--- src/rtl/mem_dump_ctrl.sv ---
// ---------------------------------------------------------------------------
// mem_dump_ctrl
//   Streams the byte contents of up to NCH on-chip memories over a
//   valid/ready byte stream. Each byte carries its channel index and address.
//   Channels are dumped in ascending index order, each over the same window
//   of eff_len = min(length, DEPTH) locations starting at base_addr, with the
//   address wrapping modulo DEPTH.
//
// Ports:
//   clk, reset         rising-edge clock, synchronous active-high reset
//   start              one-cycle dump request, honoured only when idle
//   abort              cancels a dump in progress (no done pulse)
//   ch_mask            channel select, latched on accepted start
//   base_addr          first address, latched on accepted start
//   length             bytes per channel, latched (clamped) on accepted start
//   mem_rd_en          one-hot read strobe to the active channel
//   mem_addr           shared read address
//   mem_rd_data        per-channel read data, valid the cycle after mem_rd_en
//   out_valid/out_ready  byte stream handshake
//   out_data/out_ch/out_addr/out_last  byte, channel, address, final-byte flag
//   busy               high whenever a dump (or its completion) is in progress
//   done               one-cycle pulse on normal completion
// ---------------------------------------------------------------------------
module mem_dump_ctrl #(
    parameter int DATA_W = 8,
    parameter int DEPTH  = 1024,
    parameter int ADDR_W = 10,
    parameter int NCH    = 2,
    parameter int CH_W   = 1
) (
    input  logic                  clk,
    input  logic                  reset,
    input  logic                  start,
    input  logic                  abort,
    input  logic [NCH-1:0]        ch_mask,
    input  logic [ADDR_W-1:0]     base_addr,
    input  logic [ADDR_W:0]       length,
    output logic [NCH-1:0]        mem_rd_en,
    output logic [ADDR_W-1:0]     mem_addr,
    input  logic [NCH*DATA_W-1:0] mem_rd_data,
    output logic                  out_valid,
    input  logic                  out_ready,
    output logic [DATA_W-1:0]     out_data,
    output logic [CH_W-1:0]       out_ch,
    output logic [ADDR_W-1:0]     out_addr,
    output logic                  out_last,
    output logic                  busy,
    output logic                  done
);

    typedef enum logic [2:0] {
        IDLE,
        ISSUE,
        LOAD,
        SEND,
        FIN
    } state_t;

    localparam logic [ADDR_W:0]   DEPTH_L = (ADDR_W+1)'(DEPTH);
    localparam logic [ADDR_W:0]   LEN_ONE = (ADDR_W+1)'(1);
    localparam logic [ADDR_W-1:0] OFF_ONE = ADDR_W'(1);

    state_t state, state_d;

    // Latched configuration and walk position
    logic [NCH-1:0]    mask_q;
    logic [ADDR_W-1:0] base_q;
    logic [ADDR_W:0]   len_q;
    logic [CH_W-1:0]   ch_q;
    logic [ADDR_W-1:0] off_q;

    logic [ADDR_W:0]   eff_len;
    logic [CH_W-1:0]   first_ch;
    logic [CH_W-1:0]   next_ch;
    logic              has_next;
    logic              chan_done;

    // Clamp, lowest set bit of the incoming mask, and next higher set bit of
    // the latched mask above the current channel. Loops run downwards so the
    // last hit is the lowest qualifying index.
    always_comb begin
        eff_len  = (length > DEPTH_L) ? DEPTH_L : length;
        first_ch = '0;
        for (int unsigned i = NCH; i > 0; i--) begin
            if (ch_mask[i-1]) first_ch = CH_W'(i - 1);
        end
        next_ch  = '0;
        has_next = 1'b0;
        for (int unsigned i = NCH; i > 0; i--) begin
            if (mask_q[i-1] && ((i - 1) > 32'(ch_q))) begin
                next_ch  = CH_W'(i - 1);
                has_next = 1'b1;
            end
        end
        // len_q is never zero outside IDLE/FIN, so the subtraction is safe
        chan_done = ({1'b0, off_q} == (len_q - LEN_ONE));
    end

    always_ff @(posedge clk) begin
        if (reset) state <= IDLE;
        else       state <= state_d;
    end

    always_comb begin
        state_d = state;
        case (state)
            IDLE: begin
                if (start) begin
                    if (ch_mask == '0 || eff_len == '0) state_d = FIN;
                    else                                state_d = ISSUE;
                end
            end
            ISSUE: state_d = LOAD;
            LOAD:  state_d = SEND;
            SEND: begin
                if (out_ready) begin
                    if (chan_done && !has_next) state_d = FIN;
                    else                        state_d = ISSUE;
                end
            end
            FIN:     state_d = IDLE;
            default: state_d = IDLE;
        endcase
        // Abort overrides any handshake in the same cycle
        if (abort && state != IDLE) state_d = IDLE;

        busy      = (state != IDLE);
        done      = (state == FIN);
        out_valid = (state == SEND);
        mem_rd_en = '0;
        if (state == ISSUE) mem_rd_en[ch_q] = 1'b1;
        // ADDR_W-bit add wraps modulo DEPTH
        mem_addr  = base_q + off_q;
    end

    always_ff @(posedge clk) begin
        if (reset) begin
            mask_q   <= '0;
            base_q   <= '0;
            len_q    <= '0;
            ch_q     <= '0;
            off_q    <= '0;
            out_data <= '0;
            out_ch   <= '0;
            out_addr <= '0;
            out_last <= 1'b0;
        end else begin
            case (state)
                IDLE: begin
                    if (start) begin
                        mask_q <= ch_mask;
                        base_q <= base_addr;
                        len_q  <= eff_len;
                        ch_q   <= first_ch;
                        off_q  <= '0;
                    end
                end
                LOAD: begin
                    out_data <= mem_rd_data[32'(ch_q)*DATA_W +: DATA_W];
                    out_ch   <= ch_q;
                    out_addr <= mem_addr;
                    out_last <= chan_done && !has_next;
                end
                SEND: begin
                    if (out_ready && !abort) begin
                        if (!chan_done) begin
                            off_q <= off_q + OFF_ONE;
                        end else if (has_next) begin
                            ch_q  <= next_ch;
                            off_q <= '0;
                        end
                    end
                end
                default: ;
            endcase
        end
    end

endmodule

--- config.mk ---
export PLATFORM = asap7
export DESIGN_NAME = mem_dump_ctrl
export DESIGN_NICKNAME = d
export VERILOG_FILES = /design/src/rtl/mem_dump_ctrl.sv
export SDC_FILE = /design/constraint.sdc
export NUM_CORES = 1
export LEC_CHECK = 0
export ABC_AREA = 1
export BUFFER_PORTS_ARGS = -buffer_cell BUFx2_ASAP7_75t_R
export CELL_PAD_IN_SITES_DETAIL_PLACEMENT = 0
export CELL_PAD_IN_SITES_GLOBAL_PLACEMENT = 1
export CORE_UTILIZATION = 40
export CORNER = BC
export CTS_BUF_LIST = BUFx16f_ASAP7_75t_R
export CTS_CLUSTER_SIZE = 28
export DETAILED_ROUTE_END_ITERATION = 16
export PLACE_DENSITY_LB_ADDON = 0.15
export SYNTH_ARGS = -nofsm -noshare
export SYNTH_HDL_FRONTEND = slang
export SYNTH_SLANG_ARGS = --single-unit
--- constraint.sdc ---
# times in ps, capacitances in fF
create_clock -name clk -period 791 [get_ports clk]
set_clock_uncertainty 20 [all_clocks]
set_input_delay 118.65 -clock clk [delete_from_list [all_inputs] [get_ports clk]]
set_output_delay 118.65 -clock clk [all_outputs]
set_load 2 [all_outputs]
==> summary.txt, run 1 <==
STA
  – RSZ-0062 raised after global routing: false
  – Slew HR: between 20 and 30%
  – Final setup viols: 0
  – Setup TNS: 0 ps
  – Period minus WS final: 400 ps
  – Achievable Freq: 2500 MHz
  – Hold Violations, Final: 0
  – Slew @ Worst Pin: 240 ps
  – Crit share post-route: approximately half
  – Max-slew violations: 0

Global routing
  – Number of global-route vias before repair: 3529
  – First-pass GRT wire length: 1580 um
  – Grt M4 use: 1.85%
  – Overall Global Routing Usage: 6.65%
  – Most Crowded Layer GR: M2
  – Pin count of the biggest net entering global routing: 45
  – Remaining Overflow, GRT: 0
  – Global-route M3 utilization: between 10% and 20%
  – M2 usage: 15.2%

Synth
  – Post-synthesis simple-gate area fraction: 22.8%
  – Synth warn: 1
  – Compound-Gate Fraction of Synth Area: 25.6%
  – Synth unique cells: 31
  – Synthesized flop and latch total: 56
  – Top_reg_cell synth: DFFHQNx1
  – Cell count after synthesis: between 400 and 500
  – Syn Nets: 497
  – Post-synthesis xor/xnor area fraction: under 10%
  – Largest family of logic cells by synthesized area: compound AO/OA/AOI/OAI gates
  – Syn Area/Cell: 0.119 um2
  – Adder-Cell Fraction of Synth Area: ~1.4%
  – Post-synth ARST share: 0%
  – Register area share after synthesis: 30.6%
  – Synth Cell Area: 53.4 um2

Clock network
  – Worst skew pair latency: approximately 34 ps
  – Clk sink count: 56
  – # H-tree levels: 2
  – Clock-pin slew on the worst setup and hold paths: 11 ps
  – CTS root buf: BUFx16f
  – CTS tree: built
  – Hold-fix buffers, CTS: 0
  – Max Buffers Root-to-Sink: 2
  – Num CTS Buffers: 5
  – CTS resizes: 0
  – Setup bufs post-CTS: 0

Critical path
  – CP max stage cell: DFFHQNx1
  – Worst setup SP type: flip-flop
  – Arr. time, crit path: approximately 260 ps
  – Cell chain of the critical path: NOR2x1 -> INVx1 -> OAI21x1 -> AOI21x1 -> OAI21x1 -> FAx1 -> INVx1 -> AOI211x1 -> AO21x1 -> XNOR2x2 -> BUFx2
  – Critical Path RT: 652 ps
  – Crit-path max cell delay: 58 ps
  – Crit path max fanout: 7
  – Critical path's top delay family: compound AO/OA/AOI/OAI gates
  – Critical Path End Type: primary output
  – Buffers & Inverters on Critical Path: 3
  – CP Class: reg2out

Pwr
  – Power per cell area: 10700 nW/um2
  – Comb pwr share: 52.7%
  – Internal cell power: 405 uW
  – Maximum VDD drop: 2.55 mV
  – Clock group share of total power: 17.1%
  – Leakage dissipation: 39.7 nW
  – Sw power: ~260 uW
  – Flop pwr share: a little under a third
  – Switching Share: 38.8%

Floorplanning
  – DIE AREA: 184 um2
  – Row count: 42
  – Total I/O pin count: 79
  – Die width: 13.6 um
  – Core area: roughly 130 um2
  – Initial Utilization: between 40% and 50%
  – Die Ht: 13.6 um

Route
  – Antenna Violating Nets Remaining: 0
  – Vias per cell: roughly 6.0
  – Initial drt markers: 53
  – Wirelength per Cell: 1.57 um
  – Number of remaining DRC errors: 0
  – Routed wire length: 938 um
  – First-pass DRT Iterations: 4
  – Via count: around 3600

Placement
  – IO buf count: 78
  – RD Place Congestion: roughly 0.53
  – Cell Area, Placed: ~60 um2
  – HPWL Detailed: 751 um

Finish
  – Most frequent cells in the layout: 78 x BUFx2, 77 x INVx1, 56 x DFFHQNx1, 52 x NOR2x1, 46 x OA21x2
  – Final Cell Area: 61.9 um2
  – Commonest non-fill, non-tap cell in the layout: BUFx2
  – # diodes: 0
  – Area growth syn-to-layout: 15.8%
  – Multi-input gate area: roughly 32 um2
  – Sequential cell area: between 15 and 20 um2
  – Finished Core Util: 47.4%
  – # nets final: 560
  – Fill count: 713
  – Share of cells above drive strength 1: 38.5%

Worst hold path
  – Hold crit path type: reg2reg

Run
  – Max-Cap Viols: 0

Run status
  – Status: complete, no violations
==> cells in the mapped netlist (2+ instances only) <==
cell / instances / area, um2
XOR2x1: 2 / 0.350
XOR2x2: 26 / 4.17
AND3x1: 12 / 1.05
AO21x1: 27 / 2.36
BUFx6f: 2 / 0.292
AND2x2: 14 / 1.22
FAx1: 3 / 0.612
INVx1: 76 / 3.32
AOI21x1: 15 / 1.75
DFFHQNx1: 56 / 16.3
NOR3x1: 4 / 0.642
NAND3x1: 3 / 0.481
NOR2x2: 2 / 0.292
NOR2x1: 52 / 4.55
OAI21x1: 21 / 2.45
NAND2x1: 37 / 3.24
OA21x2: 46 / 4.69
BUFx2: 20 / 1.46
OA211x2: 16 / 1.87
XNOR2x2: 5 / 0.802
==> layout make-up <==
class	count	share of cell area [%]
well taps	84	3.96
flip-flops and latches	56	26.4
clock buffers	6	3.11
multi-input cells	295	51.6
inverters	77	5.47
clock inverters	2	0.236
repair buffers	78	9.19
==> sequential cells by signal, summed over array words and instances (netlist names) <==
| signal | cells |
|---|---|
| len_q | 11 |
| base_q | 10 |
| off_q | 10 |
| out_addr | 10 |
| out_data | 8 |
| state | 3 |
| ch_q | 1 |
| mask_q | 1 |
| out_ch | 1 |
| out_last | 1 |
==> worst register-to-register path, stage by stage (launching register included) <==
cell      delay [ps]
DFFHQNx1          53
NAND2x2           21
NOR2x2            22
XOR2x2            31
XOR2x1            17
NOR3x1            12
NAND2x1           23
NOR2x1            13
AOI21x1           42
INVx2             33
NOR2x1            15
NOR2x1            10
==> cell families after synthesis <==
kind of cell / count (synthesis)
buffers and inverters: 99
xor gates and xnor gates: 33
and+or+nand+nor: 129
adders and majority gates: 4
DFF: 56
AOI/OAI and AO/OA: 129
==> routing by layer <==
metal / wire (um) / vias up
M7: 0 / -
M6: 0 / 0
M5: 48 / 2
M4: 58 / 51
M3: 418 / 128
M2: 413 / 1843
M1: - / 1543
==> per-stage QoR <==
step / hold WS, ps / total power [mW] / std cells / worst slack [ps]
2_1_floorplan: 16.5 / 0.507 / 450 / 453
3_3_place_gp: 18.0 / 0.554 / 590 / 426
3_5_place_dp: 18.3 / 0.556 / 590 / 424
4_1_cts: 18.5 / 0.667 / 598 / 387
5_1_grt: 20.2 / 0.688 / 598 / 376
6_report: 18.1 / 0.662 / 598 / 391
==> power by group through the flow <==
stage,Combinational [mW],Sequential [mW],Clock [mW]
2_1_floorplan,0.314,0.193,0
3_3_place_gp,0.351,0.203,0
3_5_place_dp,0.352,0.204,0
4_1_cts,0.353,0.200,0.114
5_1_grt,0.368,0.202,0.117
6_report,0.349,0.200,0.113
==> final timing paths <==
check                           cells after the start  slack [ps]      start     endpoint
worst max register to register                     11         476   len_q[1]     off_q[0]
worst min-delay path                                1          18  mask_q[1]    mask_q[1]
worst max-delay path                               11         391   off_q[0]  mem_addr[8]
worst min register to register                      1          18  mask_q[1]    mask_q[1]
Power figures use the tool's default switching activity.
==> run 2, diff against run 1 <==
--- a/config.mk
+++ b/config.mk
@@ -9,7 +9,7 @@
 export BUFFER_PORTS_ARGS = -buffer_cell BUFx2_ASAP7_75t_R
 export CELL_PAD_IN_SITES_DETAIL_PLACEMENT = 0
 export CELL_PAD_IN_SITES_GLOBAL_PLACEMENT = 1
-export CORE_UTILIZATION = 40
+export CORE_UTILIZATION = 39
 export CORNER = BC
 export CTS_BUF_LIST = BUFx16f_ASAP7_75t_R
 export CTS_CLUSTER_SIZE = 28
==> constraint.sdc (replaced) <==
# times in ps, capacitances in fF
create_clock -name clk -period 340 [get_ports clk]
set_clock_uncertainty 20 [all_clocks]
set_input_delay 51 -clock clk [delete_from_list [all_inputs] [get_ports clk]]
set_output_delay 51 -clock clk [all_outputs]
set_load 2 [all_outputs]
==> run 2 against run 1 <==
Net effect:
- via count is 1.8% higher
- critical path depth is 2 lower
- non-clock buffer count rose by 7
- wire length rose by 3.5%
- largest power group unchanged
- global-route usage hardly changed
- cell count up 1.5%
- flip-flop and latch count unchanged
- clock power increased by 100%
- combinational power up 140%
- first-iteration DRC count fell by 17%
- utilization shrank 1.5 points
- final area up 0.57%
==> summary.txt, run 2 (synthesis gave the netlist of run 1 again) <==
Pwr
  – Maximum VDD drop: 6.84 mV (+170%)
  – Switching Share: 39.4% (+0.62 points)
  – Power per cell area: 24400 nW/um2 (+130%)
  – Internal cell power: 918 uW (+130%)
  – Clock group share of total power: 15.1% (-2.0 points)
  – Comb pwr share: 54.4% (+1.7 points)
  – Leakage dissipation: 40.0 nW (+0.67%)
  – Flop pwr share: 30.5% (+0.3 points)
  – Sw power: 597 uW (+130%)

STA
  – Final setup viols: 0 (unchanged)
  – Hold_ws: 13.0 ps (-5.12 ps)
  – Setup TNS: 0 ps (unchanged)
  – RSZ-0062 raised after global routing: false
  – Period minus WS final: roughly 330 ps
  – Max-slew violations: 0 (unchanged)
  – Slew HR: 68.2% (+43 points)
  – Slew @ Worst Pin: 102 ps (-138 ps)
  – Crit share post-route: 95.7%
  – Achievable Freq: 3070 MHz
  – Hold Violations, Final: 0 (unchanged)

Run
  – Max-Cap Viols: 0 (unchanged)

Floorplanning
  – Die width: 13.7 um (+1.1%)
  – Die Ht: 13.7 um (+1.1%)
  – Initial Utilization: 39.4% (-1.5 points)
  – Total I/O pin count: 79 (unchanged)
  – Core area: 135 um2 (+3.8%)
  – Row count: 43 (+2.4%)
  – DIE AREA: 188 um2 (+2.2%)

Finish
  – Sequential cell area: 16.3 um2 (unchanged)
  – Multi-input gate area: 32.0 um2 (unchanged)
  – Most flops, register: len_q
  – Area growth syn-to-layout: 16.5%
  – # diodes: 0 (unchanged)
  – Most frequent cells in the layout: 78 x INVx1, 78 x BUFx2, 56 x DFFHQNx1, 52 x NOR2x1, 46 x OA21x2
  – Largest register FFs: 11 (unchanged)
  – # nets final: 567 (+1.3%)
  – Fill count: 753 (+5.6%)
  – Share of cells above drive strength 1: 39.2% (+0.63 points)

Critical path
  – Critical Path End Type: primary output
  – Critical Path RT: 269 ps (-383 ps)
  – Crit path max fanout: 7 (unchanged)
  – Buffers & Inverters on Critical Path: 2 (-1)
  – CP max stage cell: DFFHQNx1
  – CP Class: reg2out
  – Worst setup SP type: flip-flop
  – Critical path's top delay family: compound AO/OA/AOI/OAI gates
  – Cell chain of the critical path: AOI22x1 -> AOI21x1 -> OAI21x1 -> FAx1 -> INVx1 -> AOI211x1 -> AO21x1 -> XNOR2x2 -> BUFx2
  – Arr. time, crit path: 254 ps (-7 ps)
  – Crit-path max cell delay: 61 ps (+3 ps)

Route
  – Highest routed layer: M5
  – WL M2: 419 um (+1.5%)
  – Routed wire length: 971 um (+3.5%)
  – Number of remaining DRC errors: 0 (unchanged)
  – WL M4: 59 um (+1.7%)
  – Via count: 3631 (+1.8%)
  – Antenna Violating Nets Remaining: 0 (unchanged)
  – Vias per cell: 5.98 (+0.28%)
  – M3 Wirelength: 445 um (+6.5%)
  – Initial drt markers: 44 (-17%)
  – First-pass DRT Iterations: 3 (-1)
  – Wirelength per Cell: 1.60 um (+2.0%)

Run status
  – Status: complete, no violations

Clock network
  – Worst skew pair latency: 34 ps (about the same)
  – CTS resizes: 0 (unchanged)
  – # H-tree levels: 2 (unchanged)
  – CTS root buf: BUFx16f
  – CTS tree: built
  – Setup bufs post-CTS: 0 (unchanged)
  – Max Buffers Root-to-Sink: 2 (unchanged)
  – Clk sink count: 56 (unchanged)
  – Hold-fix buffers, CTS: 0 (unchanged)
  – Num CTS Buffers: 5 (unchanged)
  – Clock-pin slew on the worst setup and hold paths: 10 ps (about the same)

Placement
  – IO buf count: 78 (unchanged)
  – RD Place Congestion: 0.533 (+0.51%)
  – HPWL Detailed: 765 um (+1.9%)

Global routing
  – First-pass GRT wire length: 1650 um (+4.5%)
  – Pin count of the biggest net entering global routing: 45 (unchanged)
  – Overall Global Routing Usage: 6.67% (+0.016 points)
  – Number of global-route vias before repair: 3618 (+2.5%)
  – Remaining Overflow, GRT: 0 (unchanged)

Worst hold path
  – Hold crit path type: in2reg
==> run 2: cell count changes in the layout (fill, tap and decap cells not counted), sizes merged <==
cell  before  now
BUF       84   90
INV       79   80
==> run 2: worst reg2reg max path: stages, from the launching register on <==
cell and delay, ps:
DFFHQNx1 53, NAND2x2 20, NOR2x2 22, NAND2x1 21, NAND2x1 9, NAND2x1 11
XOR2x1 19, OAI21x1 19, OAI21x1 51, NOR2x1 23, NAND2x1 13, AOI21x1 8
==> run 2: final cells by class <==
class	instances	share of cell area (%)
sequential	56	26.2
timing repair buffer	85	10.1
clock buffer	5	2.58
multi-input combinational	295	51.4
inverter	77	5.44
clock inverter	3	0.234
tap	86	4.03
==> run 2: per-stage QoR <==
| step | cells | power [mW] | utilization [%] | instance area [um2] | setup WS [ps] |
|---|---|---|---|---|---|
| floorplan | 450 | 1.18 | - | 53.4 | 69.5 |
| global placement | 599 | 1.30 | 44.7 | 60.5 | 46.3 |
| detailed placement | 599 | 1.30 | 44.7 | 60.5 | 42.0 |
| CTS | 607 | 1.53 | 46.0 | 62.2 | 12.2 |
| global route | 607 | 1.58 | 46.0 | 62.2 | 5.00 |
| finish | 607 | 1.52 | 46.0 | 62.2 | 14.5 |
==> run 2: per-layer routing <==
| layer | vias up | track usage [%] |
|---|---|---|
| M2 | 1877 | 15.1 |
| M4 | 49 | 1.85 |
| M5 | 0 | 2.69 |
| M3 | 148 | 12.9 |
| M6 | 0 | 0 |
| M1 | 1557 | - |
| M7 | - | 0 |
==> run 2: worst paths after layout <==
check	slack [ps]	depth (start not counted)	endpoint	start
max	15	9	mem_addr[8]	off_q[1]
min	13	2	base_q[4]	base_addr[4]
max reg2reg	47	11	off_q[2]	len_q[1]
min reg2reg	18	1	mask_q[1]	mask_q[1]
==> run 2: power by group through the flow <==
stage | combinational [mW] | clock (mW) | sequential [mW]
2_1_floorplan | 0.730 | 0 | 0.450
3_3_place_gp | 0.828 | 0 | 0.470
3_5_place_dp | 0.832 | 0 | 0.470
4_1_cts | 0.833 | 0.233 | 0.463
5_1_grt | 0.870 | 0.240 | 0.468
6_report | 0.825 | 0.229 | 0.462
==> run 3, diff against run 2 <==
--- a/config.mk
+++ b/config.mk
@@ -14,7 +14,7 @@
 export CTS_BUF_LIST = BUFx16f_ASAP7_75t_R
 export CTS_CLUSTER_SIZE = 28
 export DETAILED_ROUTE_END_ITERATION = 16
-export PLACE_DENSITY_LB_ADDON = 0.15
+export PLACE_DENSITY_LB_ADDON = 0.1
 export SYNTH_ARGS = -nofsm -noshare
 export SYNTH_HDL_FRONTEND = slang
 export SYNTH_SLANG_ARGS = --single-unit
==> run 3 against run 2 <==
Net effect:
- global-route usage decreased by 0.056 points
- largest cell class unchanged
- maximum frequency increased by 0.24%
- critical path type unchanged
- largest power group unchanged
- via count decreased by 0.77%
- setup slack improved by 0.78 ps
- clock-buffer cell count unchanged
- register-to-register slack improved by 2 ps
- sequential share of layout area about the same
- flip-flop and latch count unchanged
==> summary.txt, run 3 (synthesis gave the netlist of run 1 again) <==
Run status
  – Status: complete, no violations

Floorplanning
  – Total I/O pin count: 79 (unchanged)
  – Initial Utilization: 39.4% (unchanged)
  – Core area: 135 um2 (unchanged)
  – Die Ht: 13.7 um (unchanged)
  – Die width: 13.7 um (unchanged)
  – DIE AREA: 188 um2 (unchanged)
  – Row count: 43 (unchanged)

Worst hold path
  – Hold crit path type: in2reg
  – Hold Crit Depth: 2 (unchanged)
  – HP Start: base_addr[4]
  – Hold endpoint: base_q[4]

Finish
  – # nets final: 567 (unchanged)
  – Commonest non-fill, non-tap cell in the layout: BUFx2
  – Multi-input gate area: 32.0 um2 (unchanged)
  – Share of cells above drive strength 1: 39.5% (+0.38 points)
  – Sequential cell area: 16.3 um2 (unchanged)
  – Final Cell Area: 62.3 um2 (about the same)
  – Largest register FFs: 11 (unchanged)
  – Finished Core Util: 46.0% (about the same)
  – # diodes: 0 (unchanged)
  – Layout Cells excl Fill: 607 (unchanged)
  – Most frequent cells in the layout: 78 x BUFx2, 76 x INVx1, 56 x DFFHQNx1, 52 x NOR2x1, 46 x OA21x2
  – Area growth syn-to-layout: 16.6% (about the same)
  – Fill count: 761 (+1.1%)
  – Most flops, register: len_q

Route
  – Number of remaining DRC errors: 0 (unchanged)
  – Wirelength per Cell: 1.63 um (+2.2%)
  – Antenna Violating Nets Remaining: 0 (unchanged)
  – Initial drt markers: 27 (-39%)
  – M3 Wirelength: 464 um (+4.3%)
  – WL M4: 46 um (-22%)
  – Routed wire length: 992 um (+2.2%)
  – Vias per cell: 5.94 (-0.77%)
  – First-pass DRT Iterations: 2 (-1)
  – WL M2: 431 um (+2.9%)
  – Via count: 3603 (-0.77%)

Clock network
  – CTS root buf: BUFx16f
  – CTS resizes: 0 (unchanged)
  – Setup bufs post-CTS: 0 (unchanged)
  – Hold-fix buffers, CTS: 0 (unchanged)
  – Max Buffers Root-to-Sink: 2 (unchanged)
  – Num CTS Buffers: 5 (unchanged)
  – CTS tree: built
  – Worst skew pair latency: 34 ps (about the same)
  – Clk sink count: 56 (unchanged)
  – Clock-pin slew on the worst setup and hold paths: 10 ps (about the same)
  – # H-tree levels: 2 (unchanged)

Global routing
  – Global-route M3 utilization: 13.0% (+0.032 points)
  – Grt M4 use: 1.77% (-0.083 points)
  – Overall Global Routing Usage: 6.61% (-0.056 points)
  – Remaining Overflow, GRT: 0 (unchanged)
  – First-pass GRT wire length: 1630 um (-0.97%)
  – Number of global-route vias before repair: 3605 (-0.36%)
  – M2 usage: 14.8% (-0.29 points)
  – Pin count of the biggest net entering global routing: 36 (-20%)
  – Most Crowded Layer GR: M2

Pwr
  – Tot Pwr: 1.52 mW (+0.22%)
  – Power per cell area: 24400 nW/um2 (+0.15%)
  – Maximum VDD drop: 7.18 mV (+5.0%)
  – Leakage dissipation: 40.1 nW (+0.12%)

Critical path
  – Crit path max fanout: 7 (unchanged)
  – Arr. time, crit path: 254 ps (about the same)
  – CP Class: reg2out
  – Worst setup SP type: flip-flop
  – Reg2reg setup slack: 49 ps (+2 ps)
  – Reg2Reg Capture Point: off_q[6]
  – Reg2reg path depth: 11 (unchanged)
  – Critical Path RT: 269 ps (about the same)
  – R2r startpoint: len_q[1]
  – Critical Path End Type: primary output

STA
  – Setup TNS: 0 ps (unchanged)
  – Slew @ Worst Pin: 101 ps (-0.848 ps)
  – Final setup viols: 0 (unchanged)
  – Setup ws final: 15.3 ps (+0.782 ps)
  – RSZ-0062 raised after global routing: false
  – Achievable Freq: 3080 MHz (+0.24%)
  – Period minus WS final: 325 ps (-0.782 ps)
  – Slew HR: 68.4% (+0.26 points)
  – Max-slew violations: 0 (unchanged)
  – Hold_ws: 14.0 ps (+1.03 ps)
  – Crit share post-route: 95.5% (-0.23 points)
  – Hold Violations, Final: 0 (unchanged)

Placement
  – Cell Area, Placed: 60.5 um2 (unchanged)
  – RD Place Congestion: 0.536 (+0.58%)
  – Pre-CTS setup slack: 43.0 ps (+1.04 ps)
  – HPWL Detailed: 784 um (+2.5%)
  – IO buf count: 78 (unchanged)
  – Post-Place Cells: 599 (unchanged)

Run
  – Max-Cap Viols: 0 (unchanged)
[run 3: worst max-delay path by stage]
stage | start | to | slack, ps | cells past startpoint
2_1_floorplan | off_q[0] | mem_addr[8] | 69 | 11
3_3_place_gp | len_q[1] | off_q[0] | 46 | 11
3_5_place_dp | len_q[1] | off_q[3] | 43 | 11
4_1_cts | off_q[1] | mem_addr[8] | 12 | 9
5_1_grt | off_q[1] | mem_addr[8] | 0.5 | 9
6_report | off_q[1] | mem_addr[8] | 15 | 9
[run 3: power by group]
group	leakage, nW	total (mW)	switching, mW	internal, mW
Sequential	9.12	0.462	0.0804	0.382
Combinational	29.2	0.823	0.423	0.400
Clock	1.74	0.234	0.0960	0.138
[run 3: final cells by class]
cell class	count	share of cell area [%]
clock inverter	3	0.304
clock buffer	5	2.58
timing repair buffer	85	10.1
tap	86	4.03
inverter	77	5.43
sequential	56	26.2
multi-input combinational	295	51.3
[run 3: per-layer routing]
layer	up-vias	part of all wire [%]
M2	1874	43
M7	-	0
M5	0	4.9
M1	1559	-
M4	49	4.6
M6	0	0
M3	121	47
[run 3: critical path, stage by stage (launching register included)]
cell      delay, ps
DFFHQNx1         61
AOI22x1          21
AOI21x1          16
OAI21x1          17
FAx1             17
INVx1            16
AOI211x1         16
AO21x1           19
XNOR2x2          22
BUFx2            15
